## src/rtl/dsm_quant_ef_if.sv

```systemverilog
// Sample/result bundle between the delta-sigma loop filter and the quantizer node.
// The master drives samples and reads results. The slave is the quantizer.
interface dsm_quant_ef_if #(
  parameter int OUT_BITS = 4
);
  logic                en;
  logic [15:0]         x_in;
  logic [15:0]         h1_in;
  logic [OUT_BITS-1:0] q_out;
  logic                q_valid;
  logic [15:0]         e_out;
  logic                flush_req;
  logic                ovl_flag;
  logic [15:0]         ovl_count;

  modport master (
    output en, x_in, h1_in,
    input  q_out, q_valid, e_out, flush_req, ovl_flag, ovl_count
  );

  modport slave (
    input  en, x_in, h1_in,
    output q_out, q_valid, e_out, flush_req, ovl_flag, ovl_count
  );
endinterface

```

## src/rtl/dsm_quant_ef.sv

```systemverilog
// Delta-sigma quantizer with error feedback: it saturates the sum and truncates it to OUT_BITS MSBs.
// A run of saturated samples flushes the loop for FLUSH_CYCLES samples.
module dsm_quant_ef #(
  parameter int OUT_BITS     = 4,
  parameter int OVL_LIMIT    = 8,
  parameter int FLUSH_CYCLES = 4
) (
  input  logic            CLK,
  input  logic            reset,
  dsm_quant_ef_if.slave   bus
);
  localparam int S  = 16 - OUT_BITS;
  localparam int RW = $clog2(OVL_LIMIT + 1);
  localparam int FW = $clog2(FLUSH_CYCLES + 1);
  localparam logic [RW-1:0] RUN_LIMIT = RW'(OVL_LIMIT);
  localparam logic [FW-1:0] FLUSH_LEN = FW'(FLUSH_CYCLES);

  typedef enum logic {RUN, FLUSH} state_t;

  state_t               state;
  logic [RW-1:0]        sat_run;
  logic [FW-1:0]        flush_cnt;

  logic signed [17:0]   v;
  logic [15:0]          vs;
  logic                 sat;
  logic [OUT_BITS-1:0]  q;
  logic [15:0]          e;

  always_comb begin
    v   = {{2{bus.x_in[15]}}, bus.x_in} + {{2{bus.h1_in[15]}}, bus.h1_in};
    vs  = v[15:0];
    sat = 1'b0;
    if (v > 18'sd32767) begin
      vs  = 16'h7FFF;
      sat = 1'b1;
    end else if (v < -18'sd32768) begin
      vs  = 16'h8000;
      sat = 1'b1;
    end
    q = vs[15:S];
    // Floor truncation makes the error non-positive: the code, re-expanded, minus the clamped sum.
    e = {q, {S{1'b0}}} - vs;
  end

  always_ff @(posedge CLK) begin
    if (reset) begin
      state         <= RUN;
      sat_run       <= '0;
      flush_cnt     <= '0;
      bus.q_out     <= '0;
      bus.q_valid   <= 1'b0;
      bus.e_out     <= '0;
      bus.flush_req <= 1'b0;
      bus.ovl_flag  <= 1'b0;
      bus.ovl_count <= '0;
    end else begin
      bus.q_valid <= bus.en;
      if (bus.en) begin
        case (state)
          RUN: begin
            bus.q_out <= q;
            bus.e_out <= e;
            if (sat) begin
              if (bus.ovl_count != '1)
                bus.ovl_count <= bus.ovl_count + 16'd1;
              sat_run <= sat_run + 1'b1;
              if (sat_run + 1'b1 == RUN_LIMIT) begin
                state         <= FLUSH;
                flush_cnt     <= '0;
                bus.flush_req <= 1'b1;
                bus.ovl_flag  <= 1'b1;
              end
            end else begin
              sat_run <= '0;
            end
          end
          FLUSH: begin
            bus.q_out <= '0;
            bus.e_out <= '0;
            if (flush_cnt + 1'b1 == FLUSH_LEN) begin
              state         <= RUN;
              flush_cnt     <= '0;
              sat_run       <= '0;
              bus.flush_req <= 1'b0;
            end else begin
              flush_cnt <= flush_cnt + 1'b1;
            end
          end
          default: state <= RUN;
        endcase
      end
    end
  end
endmodule

```

## src/flat_wrapper.sv

```systemverilog
// flat-port wrapper written by rule: the top's interface ports become plain ports
module dsm_quant_ef_flat 
#(
  parameter int OUT_BITS     = 4,
  parameter int OVL_LIMIT    = 8,
  parameter int FLUSH_CYCLES = 4
)
  (CLK, reset, bus_en, bus_x_in, bus_h1_in, bus_q_out, bus_q_valid, bus_e_out, bus_flush_req, bus_ovl_flag, bus_ovl_count);
  dsm_quant_ef_if #(.OUT_BITS(OUT_BITS)) bus_i ();
  input  logic CLK;
  input  logic reset;
  input wire logic [$bits(bus_i.en)-1:0] bus_en;
  input wire logic [$bits(bus_i.x_in)-1:0] bus_x_in;
  input wire logic [$bits(bus_i.h1_in)-1:0] bus_h1_in;
  output wire logic [$bits(bus_i.q_out)-1:0] bus_q_out;
  output wire logic [$bits(bus_i.q_valid)-1:0] bus_q_valid;
  output wire logic [$bits(bus_i.e_out)-1:0] bus_e_out;
  output wire logic [$bits(bus_i.flush_req)-1:0] bus_flush_req;
  output wire logic [$bits(bus_i.ovl_flag)-1:0] bus_ovl_flag;
  output wire logic [$bits(bus_i.ovl_count)-1:0] bus_ovl_count;
  assign bus_i.en = bus_en;
  assign bus_i.x_in = bus_x_in;
  assign bus_i.h1_in = bus_h1_in;
  assign bus_q_out = bus_i.q_out;
  assign bus_q_valid = bus_i.q_valid;
  assign bus_e_out = bus_i.e_out;
  assign bus_flush_req = bus_i.flush_req;
  assign bus_ovl_flag = bus_i.ovl_flag;
  assign bus_ovl_count = bus_i.ovl_count;
  dsm_quant_ef #(.OUT_BITS(OUT_BITS), .OVL_LIMIT(OVL_LIMIT), .FLUSH_CYCLES(FLUSH_CYCLES)) u_core (.CLK(CLK), .reset(reset), .bus(bus_i));
endmodule
```

## config.mk

```make
export PLATFORM = asap7
export DESIGN_NAME = dsm_quant_ef_flat
export DESIGN_NICKNAME = d
export VERILOG_FILES = /design/src/rtl/dsm_quant_ef_if.sv /design/src/rtl/dsm_quant_ef.sv /design/src/flat_wrapper.sv
export SDC_FILE = /design/constraint.sdc
export NUM_CORES = 1
export LEC_CHECK = 0
export BUFFER_PORTS_ARGS = -buffer_cell BUFx2_ASAP7_75t_R
export CAP_MARGIN = 0
export CELL_PAD_IN_SITES_DETAIL_PLACEMENT = 1
export CELL_PAD_IN_SITES_GLOBAL_PLACEMENT = 1
export CORE_MARGIN = 3
export CORE_UTILIZATION = 39
export CORNER = WC
export CTS_CLUSTER_DIAMETER = 8
export DETAILED_ROUTE_END_ITERATION = 10
export PLACE_DENSITY = 0.85
export SYNTH_ARGS = -nofsm -noshare
export SYNTH_HDL_FRONTEND = slang
export SYNTH_SLANG_ARGS = --single-unit
```

## constraint.sdc

```tcl
# times in ps, capacitances in fF
create_clock -name CLK -period 1130 [get_ports CLK]
set_input_delay 226 -clock CLK [delete_from_list [all_inputs] [get_ports CLK]]
set_output_delay 226 -clock CLK [all_outputs]
set_load 0.5 [all_outputs]
```

==> results of run 1 <==
timing repair:
item                                    CTS  global route
hold endpoints to repair                  0             0
endpoints found under the setup margin    0             1
setup buffers                             0             1
sequential cells by signal, indices dropped and copies added, names as in the netlist:
| register | cells |
|---|---|
| u_core.bus.ovl_count | 16 |
| u_core.bus.e_out | 13 |
| u_core.bus.q_out | 4 |
| u_core.sat_run | 4 |
| u_core.flush_cnt | 3 |
| u_core.bus.flush_req | 1 |
| u_core.bus.ovl_flag | 1 |
| u_core.bus.q_valid | 1 |
| u_core.state | 1 |
stage by stage:
stage,std cells,TNS [ps]
2_1_floorplan,370,-128.9
3_3_place_gp,556,-469.0
3_5_place_dp,556,-638.3
4_1_cts,564,0
5_1_grt,565,0
6_report,565,0
critical path: cells and delay by family:
kind	cells	cell delay [ps]
fa+ha+maj	5	214
buf+inv	3	95
compound gates	4	171
simple gates	9	404
layer usage:
layer | vias up | part of all wire [%] | GRT usage (%)
M3 | 139 | 48 | 9.433
M6 | 0 | 0 | 0
M5 | 0 | 6.2 | 1.836
M4 | 50 | 11 | 2.746
M7 | - | 0 | 0
M1 | 1467 | - | -
M2 | 1795 | 35 | 8.404
report_power, final:
part,total [W],internal [W],switching [W]
registers,0.0000414,0.0000399,0.00000139
logic,0.0000431,0.0000238,0.0000188
clock network,0.0000208,0.00000907,0.0000117
total,0.000105,0.0000727,0.0000319
area by class of cell:
cell class | count | share of cell area, %
clock buffer | 7 | 1.319
clock inverter | 1 | 0.1293
inverter | 49 | 3.800
multi-input combinational | 262 | 51.65
sequential | 44 | 22.75
tap | 78 | 4.033
timing repair buffer | 124 | 16.31
layout by cell type (no fill, tap or decap), drive strengths merged, types with 15 or more instances in the layout:
master	instances
OR2	15
DFFHQN	44
AND3	25
NAND2	26
AO21	18
INV	50
XNOR2	21
OR3	20
BUF	131
NOR2	21
AND2	19
cell families (layout without fill, tap and decap cells):
group                    count (synthesis)  after routing  share of synthesized area [%]
AO/OA/AOI/OAI                           77             77                          20.12
AND/OR/NAND/NOR                        138            138                          27.79
buffers and inverters                   64            181                          7.670
flip-flops                              44             44                          28.24
adder cells (fa/ha/maj)                 12             12                          3.787
XOR/XNOR                                35             35                          12.39
how the worst max path moves through the flow:
stage / start / end / depth (start not counted)
floorplan: bus_x_in[8] / u_core.bus.ovl_count[12] / 20
global placement: bus_h1_in[0] / u_core.bus.ovl_count[12] / 21
detailed placement: bus_h1_in[0] / u_core.bus.ovl_count[12] / 21
CTS: bus_h1_in[0] / u_core.bus.ovl_count[12] / 21
global route: bus_h1_in[0] / u_core.bus.ovl_count[12] / 21
finish: bus_h1_in[0] / u_core.bus.e_out[11] / 21
==> metrics.yaml, run 1 <==
pin_count: 74
path_common_cell: "MAJx2"
yosys_warnings: 1
reg2reg_slack_ps: 578
hpwlAfterDp_um: 945.2
vdd_drop_max_mv: 0.9526
hold_ws_ps: 82.90
cts_root_buf: "BUFx4"
vias: 3451
grt_max_degree: 29
syn_inst: 370
m2Wirelength_um: 376
r2r-start: "u_core.state"
cts_buffers: 5
synth_area_um2: 45.43
h-tree-depth: 2
clk_pin_slew_ps: 36
min_path_cells: 1
clock_latency_ps: 83
total_power_w: 0.0001053
synth_common_cells: "INVx1 (49), DFFHQNx1 (44), NAND2x1 (26)"
arrival_ps: 1113
worst_slew_pin_slew_ps: 152.2
synthTopCellsByArea: "DFFHQNx1 (28%), XNOR2x2 (7.1%), NAND2x1 (5.0%)"
outcome: "complete, no violations"
syn2layout_area_growth_pct: 24.13
io_buffers: 73
cp.required_ps: 1192
dieWidth_um: 16.79
placed_area_um2: 55.49
powerDensity_mw_per_mm2: 1867
rsz0062_at_grt: "false"
p_leak_nw: 680.7
routabilityCongestion: 0.5208
hold_path.class: "reg -> reg"
m4_length_um: 124
maxSlewHeadroom_pct: 52.44
utilization_pct: 49.84
die_h_um: 16.79
slowest_stage: "AND4x2"
start_util_pct: 40.15
setup_ws_ps: 78.57
track_usage_pct: 4.599
layout.nets: 523
syn-mean-instance-area_um2: 0.1228
pre_cts_ws_ps: -73.84
synth-main-ff-cell: "DFFHQNx1"
synth_nets: 407
worstReg2RegEnd: "u_core.bus.ovl_count[12]"
path_cells: "BUFx2 -> OA211x2 -> OA22x2 -> AND4x1 -> OR5x1 -> AND3x1 -> MAJx2 -> MAJx2 -> MAJx2 -> MAJx2 -> FAx1 -> BUFx3 -> BUFx3 -> AND2x2 -> OR2x2 -> OA21x2 -> AND3x1 -> AND4x2 -> AND3x4 -> AND3x1 -> AO221x2"
grt_overflow: 0
drtIter0Drc: 106
grt_pass1_vias: 3545
max_freq_mhz: 951.1
hp-start: "u_core.flush_cnt[2]"
cts_tree: "done"
maxSlewViolCount: 0
holdBufCountCts: 0
worstSetupPathType: "in -> reg"
worstPathMaxFanout: 7
insertedDiodeCount: 0
min_to: "u_core.flush_cnt[2]"
drt-pass1-iter-count: 3
via_per_inst: 6.108
grt_pass1_wl_um: 1712
critPathCaptureType: "flip-flop"
core_area_um2: 113.2
cts_buffer_depth: 2
synth.distinct_cells: 38
cp-start-kind: "input pin"
cp_slowest_stage_delay_ps: 67
num-fill-cells: 840
cap_violations: 0
synthArstFlopShare_pct: 0
yosysMostFrequentCell: "INVx1"
fp-row-count: 39
detail-route-antenna-nets: 0
yosysTopAreaCell: "DFFHQNx1"
setup_viol: 0
clock-sinks: 44
ys_seq_area_share_pct: 28.24
multi_input_area_um2: 29.13
cts_resized: 0
ys_seq_elements: 44
die-area_um2: 282.0
m3_length_um: 520
wl_um: 1088
final.min_clock_period_ps: 1051
clock_skew_ps: 5.702
reg2reg_depth: 9
synth_top_area_share_pct: 28.24
layout-drive-gt1-share_pct: 49.49
route.detailed.drc: 0
seq_area_um2: 12.83
hold_violations: 0
wl_per_cell_um: 1.926
period_share_pct: 93.05
fin_area_um2: 56.40
Power figures use the tool's default switching activity.
==> run 2, diff against run 1 <==
==> constraint.sdc (replaced) <==
# times in ps, capacitances in fF
create_clock -name CLK -period 1130 [get_ports CLK]
set_input_delay 56.5 -clock CLK [delete_from_list [all_inputs] [get_ports CLK]]
set_output_delay 56.5 -clock CLK [all_outputs]
set_load 0.5 [all_outputs]
==> run 2 against run 1 <==
Die area did not move. Final area is 5.7% lower. Largest power group is now registers. Routed wire length fell by 6.7%. Global-route usage shrank 0.31 points. Via count down 4.1%. Setup slack better by 12 ps.
==> metrics.yaml, run 2 (synthesized netlist as in run 1, its figures left out) <==
hold_path.class: "in -> reg"
num-fill-cells: 793
cts_root_buf: "BUFx4"
cp-start-kind: "input pin"
h-tree-depth: 2
layout_common_cells: "BUFx2 (79), INVx1 (49), DFFHQNx1 (44)"
maxSlewViolCount: 0
vdd_drop_max_mv: 0.7483
tns_ps: 0
detail-route-antenna-nets: 0
largestRegisters: "u_core.bus.ovl_count (16), u_core.bus.e_out (13)"
hold_ws_ps: 26.83
clock_skew_ps: 5.173
grt_overflow: 0
cts_resized: 0
maxSlewHeadroom_pct: 50.39
cap_violations: 0
cts_tree: "done"
die-area_um2: 282.0
insertedDiodeCount: 0
layout.nets: 478
final.min_clock_period_ps: 1040
routabilityCongestion: 0.5147
io_buffers: 73
wl_um: 1015
drtIter0Drc: 111
holdBufCountCts: 0
grt_pass1_vias: 3269
fp-row-count: 39
cts_buffer_depth: 2
cp.required_ps: 1191
postCtsSetupRepairBufs: 0
dieWidth_um: 16.79
via_per_inst: 6.362
multi_input_area_um2: 29.12
layout-drive-gt1-share_pct: 44.12
seq_area_um2: 12.83
placed_area_um2: 52.12
path_common_cell: "MAJx2"
period_share_pct: 92.00
top_register: "u_core.bus.ovl_count"
worst_slew_pin_slew_ps: 158.8
grt_pass1_wl_um: 1585
outcome: "complete, no violations"
start_util_pct: 40.15
drt-pass1-iter-count: 2
worstSetupPathType: "in -> reg"
slowest_stage: "FAx1"
worstPathMaxFanout: 8
hold_violations: 0
die_h_um: 16.79
clock-sinks: 44
fin_area_um2: 53.16
path_buf_inv: 1
syn2layout_area_growth_pct: 17.01
hpwlAfterDp_um: 880.5
cp_top_family: "simple AND/OR/NAND/NOR gates"
rsz0062_at_grt: "false"
max_freq_mhz: 961.9
clock_latency_ps: 82
largest_reg_flops: 16
grt_max_degree: 29
core_area_um2: 113.2
setup_viol: 0
arrival_ps: 1100
clk_pin_slew_ps: 38
critPathCaptureType: "flip-flop"
powerDensity_mw_per_mm2: 1986
p_leak_nw: 631.2
track_usage_pct: 4.292
cp_slowest_stage_delay_ps: 121
total_power_w: 0.0001056
wl_per_cell_um: 1.952
vias: 3308
route.detailed.drc: 0
cts_buffers: 5
final_common_cell: "BUFx2"
path_cells: "BUFx2 -> OA211x2 -> OA22x2 -> AND4x1 -> OR5x1 -> AND3x1 -> MAJx2 -> MAJx2 -> MAJx2 -> MAJx2 -> FAx1 -> OR2x2 -> AND3x1 -> AOI21x1 -> AOI21x1 -> AND4x2 -> AND4x2 -> AND3x4 -> AND3x1 -> AO221x2"
pin_count: 74
[run 2: cell count changes in the layout (fill, tap and decap cells not counted)]
cell    change
AO22x1      +1
AO22x2      -1
BUFx10      +2
BUFx2      -38
BUFx3       -6
BUFx4f      -1
BUFx6f      -1
INVx3       -1
[run 2: layout make-up]
class / instances / share of cell area, %
clock buffer: 8 / 1.947
inverter: 49 / 4.032
tap: 78 / 4.279
multi-input combinational: 262 / 54.77
timing repair buffer: 79 / 10.83
sequential: 44 / 24.14
[run 2: path summary, 6_finish.rpt]
path,startpoint,end,slack [ps],depth (start not counted)
setup / recovery,bus_x_in[0],u_core.bus.e_out[11],90,20
hold / removal,reset,u_core.bus.e_out[7],27,2
setup reg to reg,u_core.state,u_core.bus.ovl_count[12],551,9
hold reg to reg,u_core.flush_cnt[1],u_core.flush_cnt[1],83,1
[run 2: worst register-to-register path, stage by stage (launching register included)]
cell and delay, ps:
DFFHQNx1 130, AND2x4 65, AND2x4 36, OAI21x1 22, OR4x1 65, OR3x1 67, OR3x1 68, OR2x2 47
NAND2x1 17, AND3x2 43
[run 2: where the power goes]
| part | switching (W) | internal (W) | leakage (nW) |
|---|---|---|---|
| registers | 0.00000136 | 0.0000399 | 115 |
| logic | 0.0000181 | 0.0000209 | 497 |
| clock network | 0.0000114 | 0.0000133 | 18.6 |
| total | 0.0000308 | 0.0000741 | 631 |
[run 2: metal layers]
layer | track usage [%] | vias up | wire, µm
M4 | 2.815 | 49 | 123
M3 | 8.888 | 125 | 491
M7 | 0 | - | 0
M6 | 0 | 0 | 0
M5 | 1.836 | 0 | 60
M1 | - | 1377 | -
M2 | 7.411 | 1757 | 339
[run 2: per-stage QoR]
step	setup WS [ps]	utilization (%)	cells
final	90.43	46.98	520
after global routing	58.70	46.98	520
after CTS	93.10	46.98	520
after detailed placement	2.163	46.06	512
after global placement	21.50	46.06	512
after floorplan	106.3	-	370
==> run 3, diff against run 2 <==
CAP_MARGIN = 25   (was 0)
CORE_MARGIN = default   (was 3)
CORE_UTILIZATION = 43   (was 39)
PLACE_DENSITY = 0.89   (was 0.85)
clock period = 1100 ps   (was 1130 ps; I/O delays follow)
==> run 3 against run 2 <==
Final cell count fell by 0.19%. Routed wire length fell by 11%. Utilization rose by 4.9 points. Critical endpoint is now u_core.bus.ovl_count[12]. Power fell by 4.6%. Combinational power rose by 3%. Sequential power rose by 3%. Die area fell by 47%. Final area fell by 0.58%. Worst hold slack got worse by 5.7 ps.
==> metrics.yaml, run 3 (synthesized netlist as in run 1, its figures left out) <==
outcome: "complete, no violations"
start_util_pct: 44.56
pre_cts_ws_ps: 0.1065
multi_input_area_um2: 29.12
worst_slew_pin_slew_ps: 157.2
grt_use_m4_pct: 2.233
rsz0062_at_grt: "false"
m4_length_um: 52
vias: 3265
clock_latency_ps: 83
largestRegisters: "u_core.bus.ovl_count (16), u_core.bus.e_out (13)"
final.min_clock_period_ps: 1008
slowest_stage: "FAx1"
maxSlewViolCount: 0
setup_ws_ps: 92.47
clk_pin_slew_ps: 56
clock-sinks: 44
cp.required_ps: 1159
dieWidth_um: 12.28
cts_tree: "done"
period_share_pct: 91.59
worstPathMaxFanout: 6
syn2layout_area_growth_pct: 16.34
top_register: "u_core.bus.ovl_count"
critPathCaptureType: "flip-flop"
h-tree-depth: 2
total_power_w: 0.0001007
cp_slowest_stage_delay_ps: 128
drtIter0Drc: 69
cp_top_family: "simple AND/OR/NAND/NOR gates"
holdBufCountCts: 0
cts_resized: 0
routabilityCongestion: 0.5073
fp-row-count: 37
max_freq_mhz: 992.5
layout-drive-gt1-share_pct: 44.49
postCtsSetupRepairBufs: 0
wl_per_cell_um: 1.742
maxSlewHeadroom_pct: 50.86
path_buf_inv: 1
die-area_um2: 150.7
path_cells: "BUFx2 -> OA211x2 -> OA22x2 -> AND4x1 -> OR5x1 -> AND3x1 -> MAJx2 -> MAJx2 -> MAJx2 -> MAJx2 -> FAx1 -> XNOR2x2 -> AND2x4 -> OAI21x1 -> OR4x1 -> OR3x1 -> OR3x1 -> OR2x2 -> NAND2x1 -> AND3x2"
wl_um: 904
cts_buffers: 5
largest_reg_flops: 16
worstSetupPathType: "in -> reg"
setup_viol: 0
powerDensity_mw_per_mm2: 1906
layout_common_cells: "BUFx2 (89), INVx1 (49), DFFHQNx1 (44)"
cts_buffer_depth: 2
hold_violations: 0
hold_path.class: "in -> reg"
grt_max_degree: 29
num-fill-cells: 762
die_h_um: 12.28
placed_area_um2: 52.23
gr-usage-m3_pct: 17.00
route.detailed.drc: 0
grt_pass1_vias: 3516
detail-route-antenna-nets: 0
m3_length_um: 475
track_usage_pct: 7.525
pin_count: 74
cp-start-kind: "input pin"
io_buffers: 73
fin_area_um2: 52.85
via_per_inst: 6.291
final_common_cell: "BUFx2"
layout.nets: 481
path_common_cell: "MAJx2"
seq_area_um2: 12.83
vdd_drop_max_mv: 0.5594
p_leak_nw: 624.0
core_area_um2: 102.0
clock_skew_ps: 7.287
grt_overflow: 0
cts_root_buf: "BUFx2"
cap_violations: 0
m2Wirelength_um: 336
grt_pass1_wl_um: 1511
hpwlAfterDp_um: 766.3
drt-pass1-iter-count: 2
grt_busiest_layer: "M3"
tns_ps: 0
global_route.usage.m2_pct: 14.34
arrival_ps: 1067
insertedDiodeCount: 0
[run 3: area by class of cell]
| cell class | instances | share of cell area [%] |
|---|---|---|
| timing repair buffer | 82 | 11.31 |
| inverter | 49 | 4.055 |
| multi-input combinational | 262 | 55.09 |
| clock buffer | 8 | 1.186 |
| tap | 74 | 4.083 |
| sequential | 44 | 24.28 |
[run 3: path summary, 6_finish.rpt]
path | cells after the start | slack, ps | to | startpoint
hold / removal | 2 | 21 | u_core.bus.e_out[7] | reset
hold reg to reg | 1 | 76 | u_core.bus.ovl_count[14] | u_core.bus.ovl_count[15]
setup reg to reg | 9 | 510 | u_core.bus.ovl_count[12] | u_core.state
setup / recovery | 20 | 92 | u_core.bus.ovl_count[12] | bus_x_in[0]
[run 3: power breakdown]
group          internal [W]  total [W]  leakage [nW]  switching [W]
registers         0.0000409  0.0000425           115     0.00000150
logic             0.0000217  0.0000406           500      0.0000184
clock network    0.00000629  0.0000176          8.49      0.0000113
[run 3: per-stage QoR]
step | cells | utilization, % | hold slack (ps)
after floorplan | 370 | - | 74.42
after global placement | 511 | 51.22 | 80.64
after detailed placement | 511 | 51.22 | 80.17
after CTS | 519 | 51.84 | 16.39
after global routing | 519 | 51.84 | 13.74
final | 519 | 51.84 | 21.16
[run 3: layer usage]
metal | part of all wire, % | up-vias
M1 | - | 1383
M2 | 37 | 1731
M3 | 53 | 107
M4 | 5.8 | 44
M5 | 4.3 | 0
M6 | 0 | 0
M7 | 0 | -
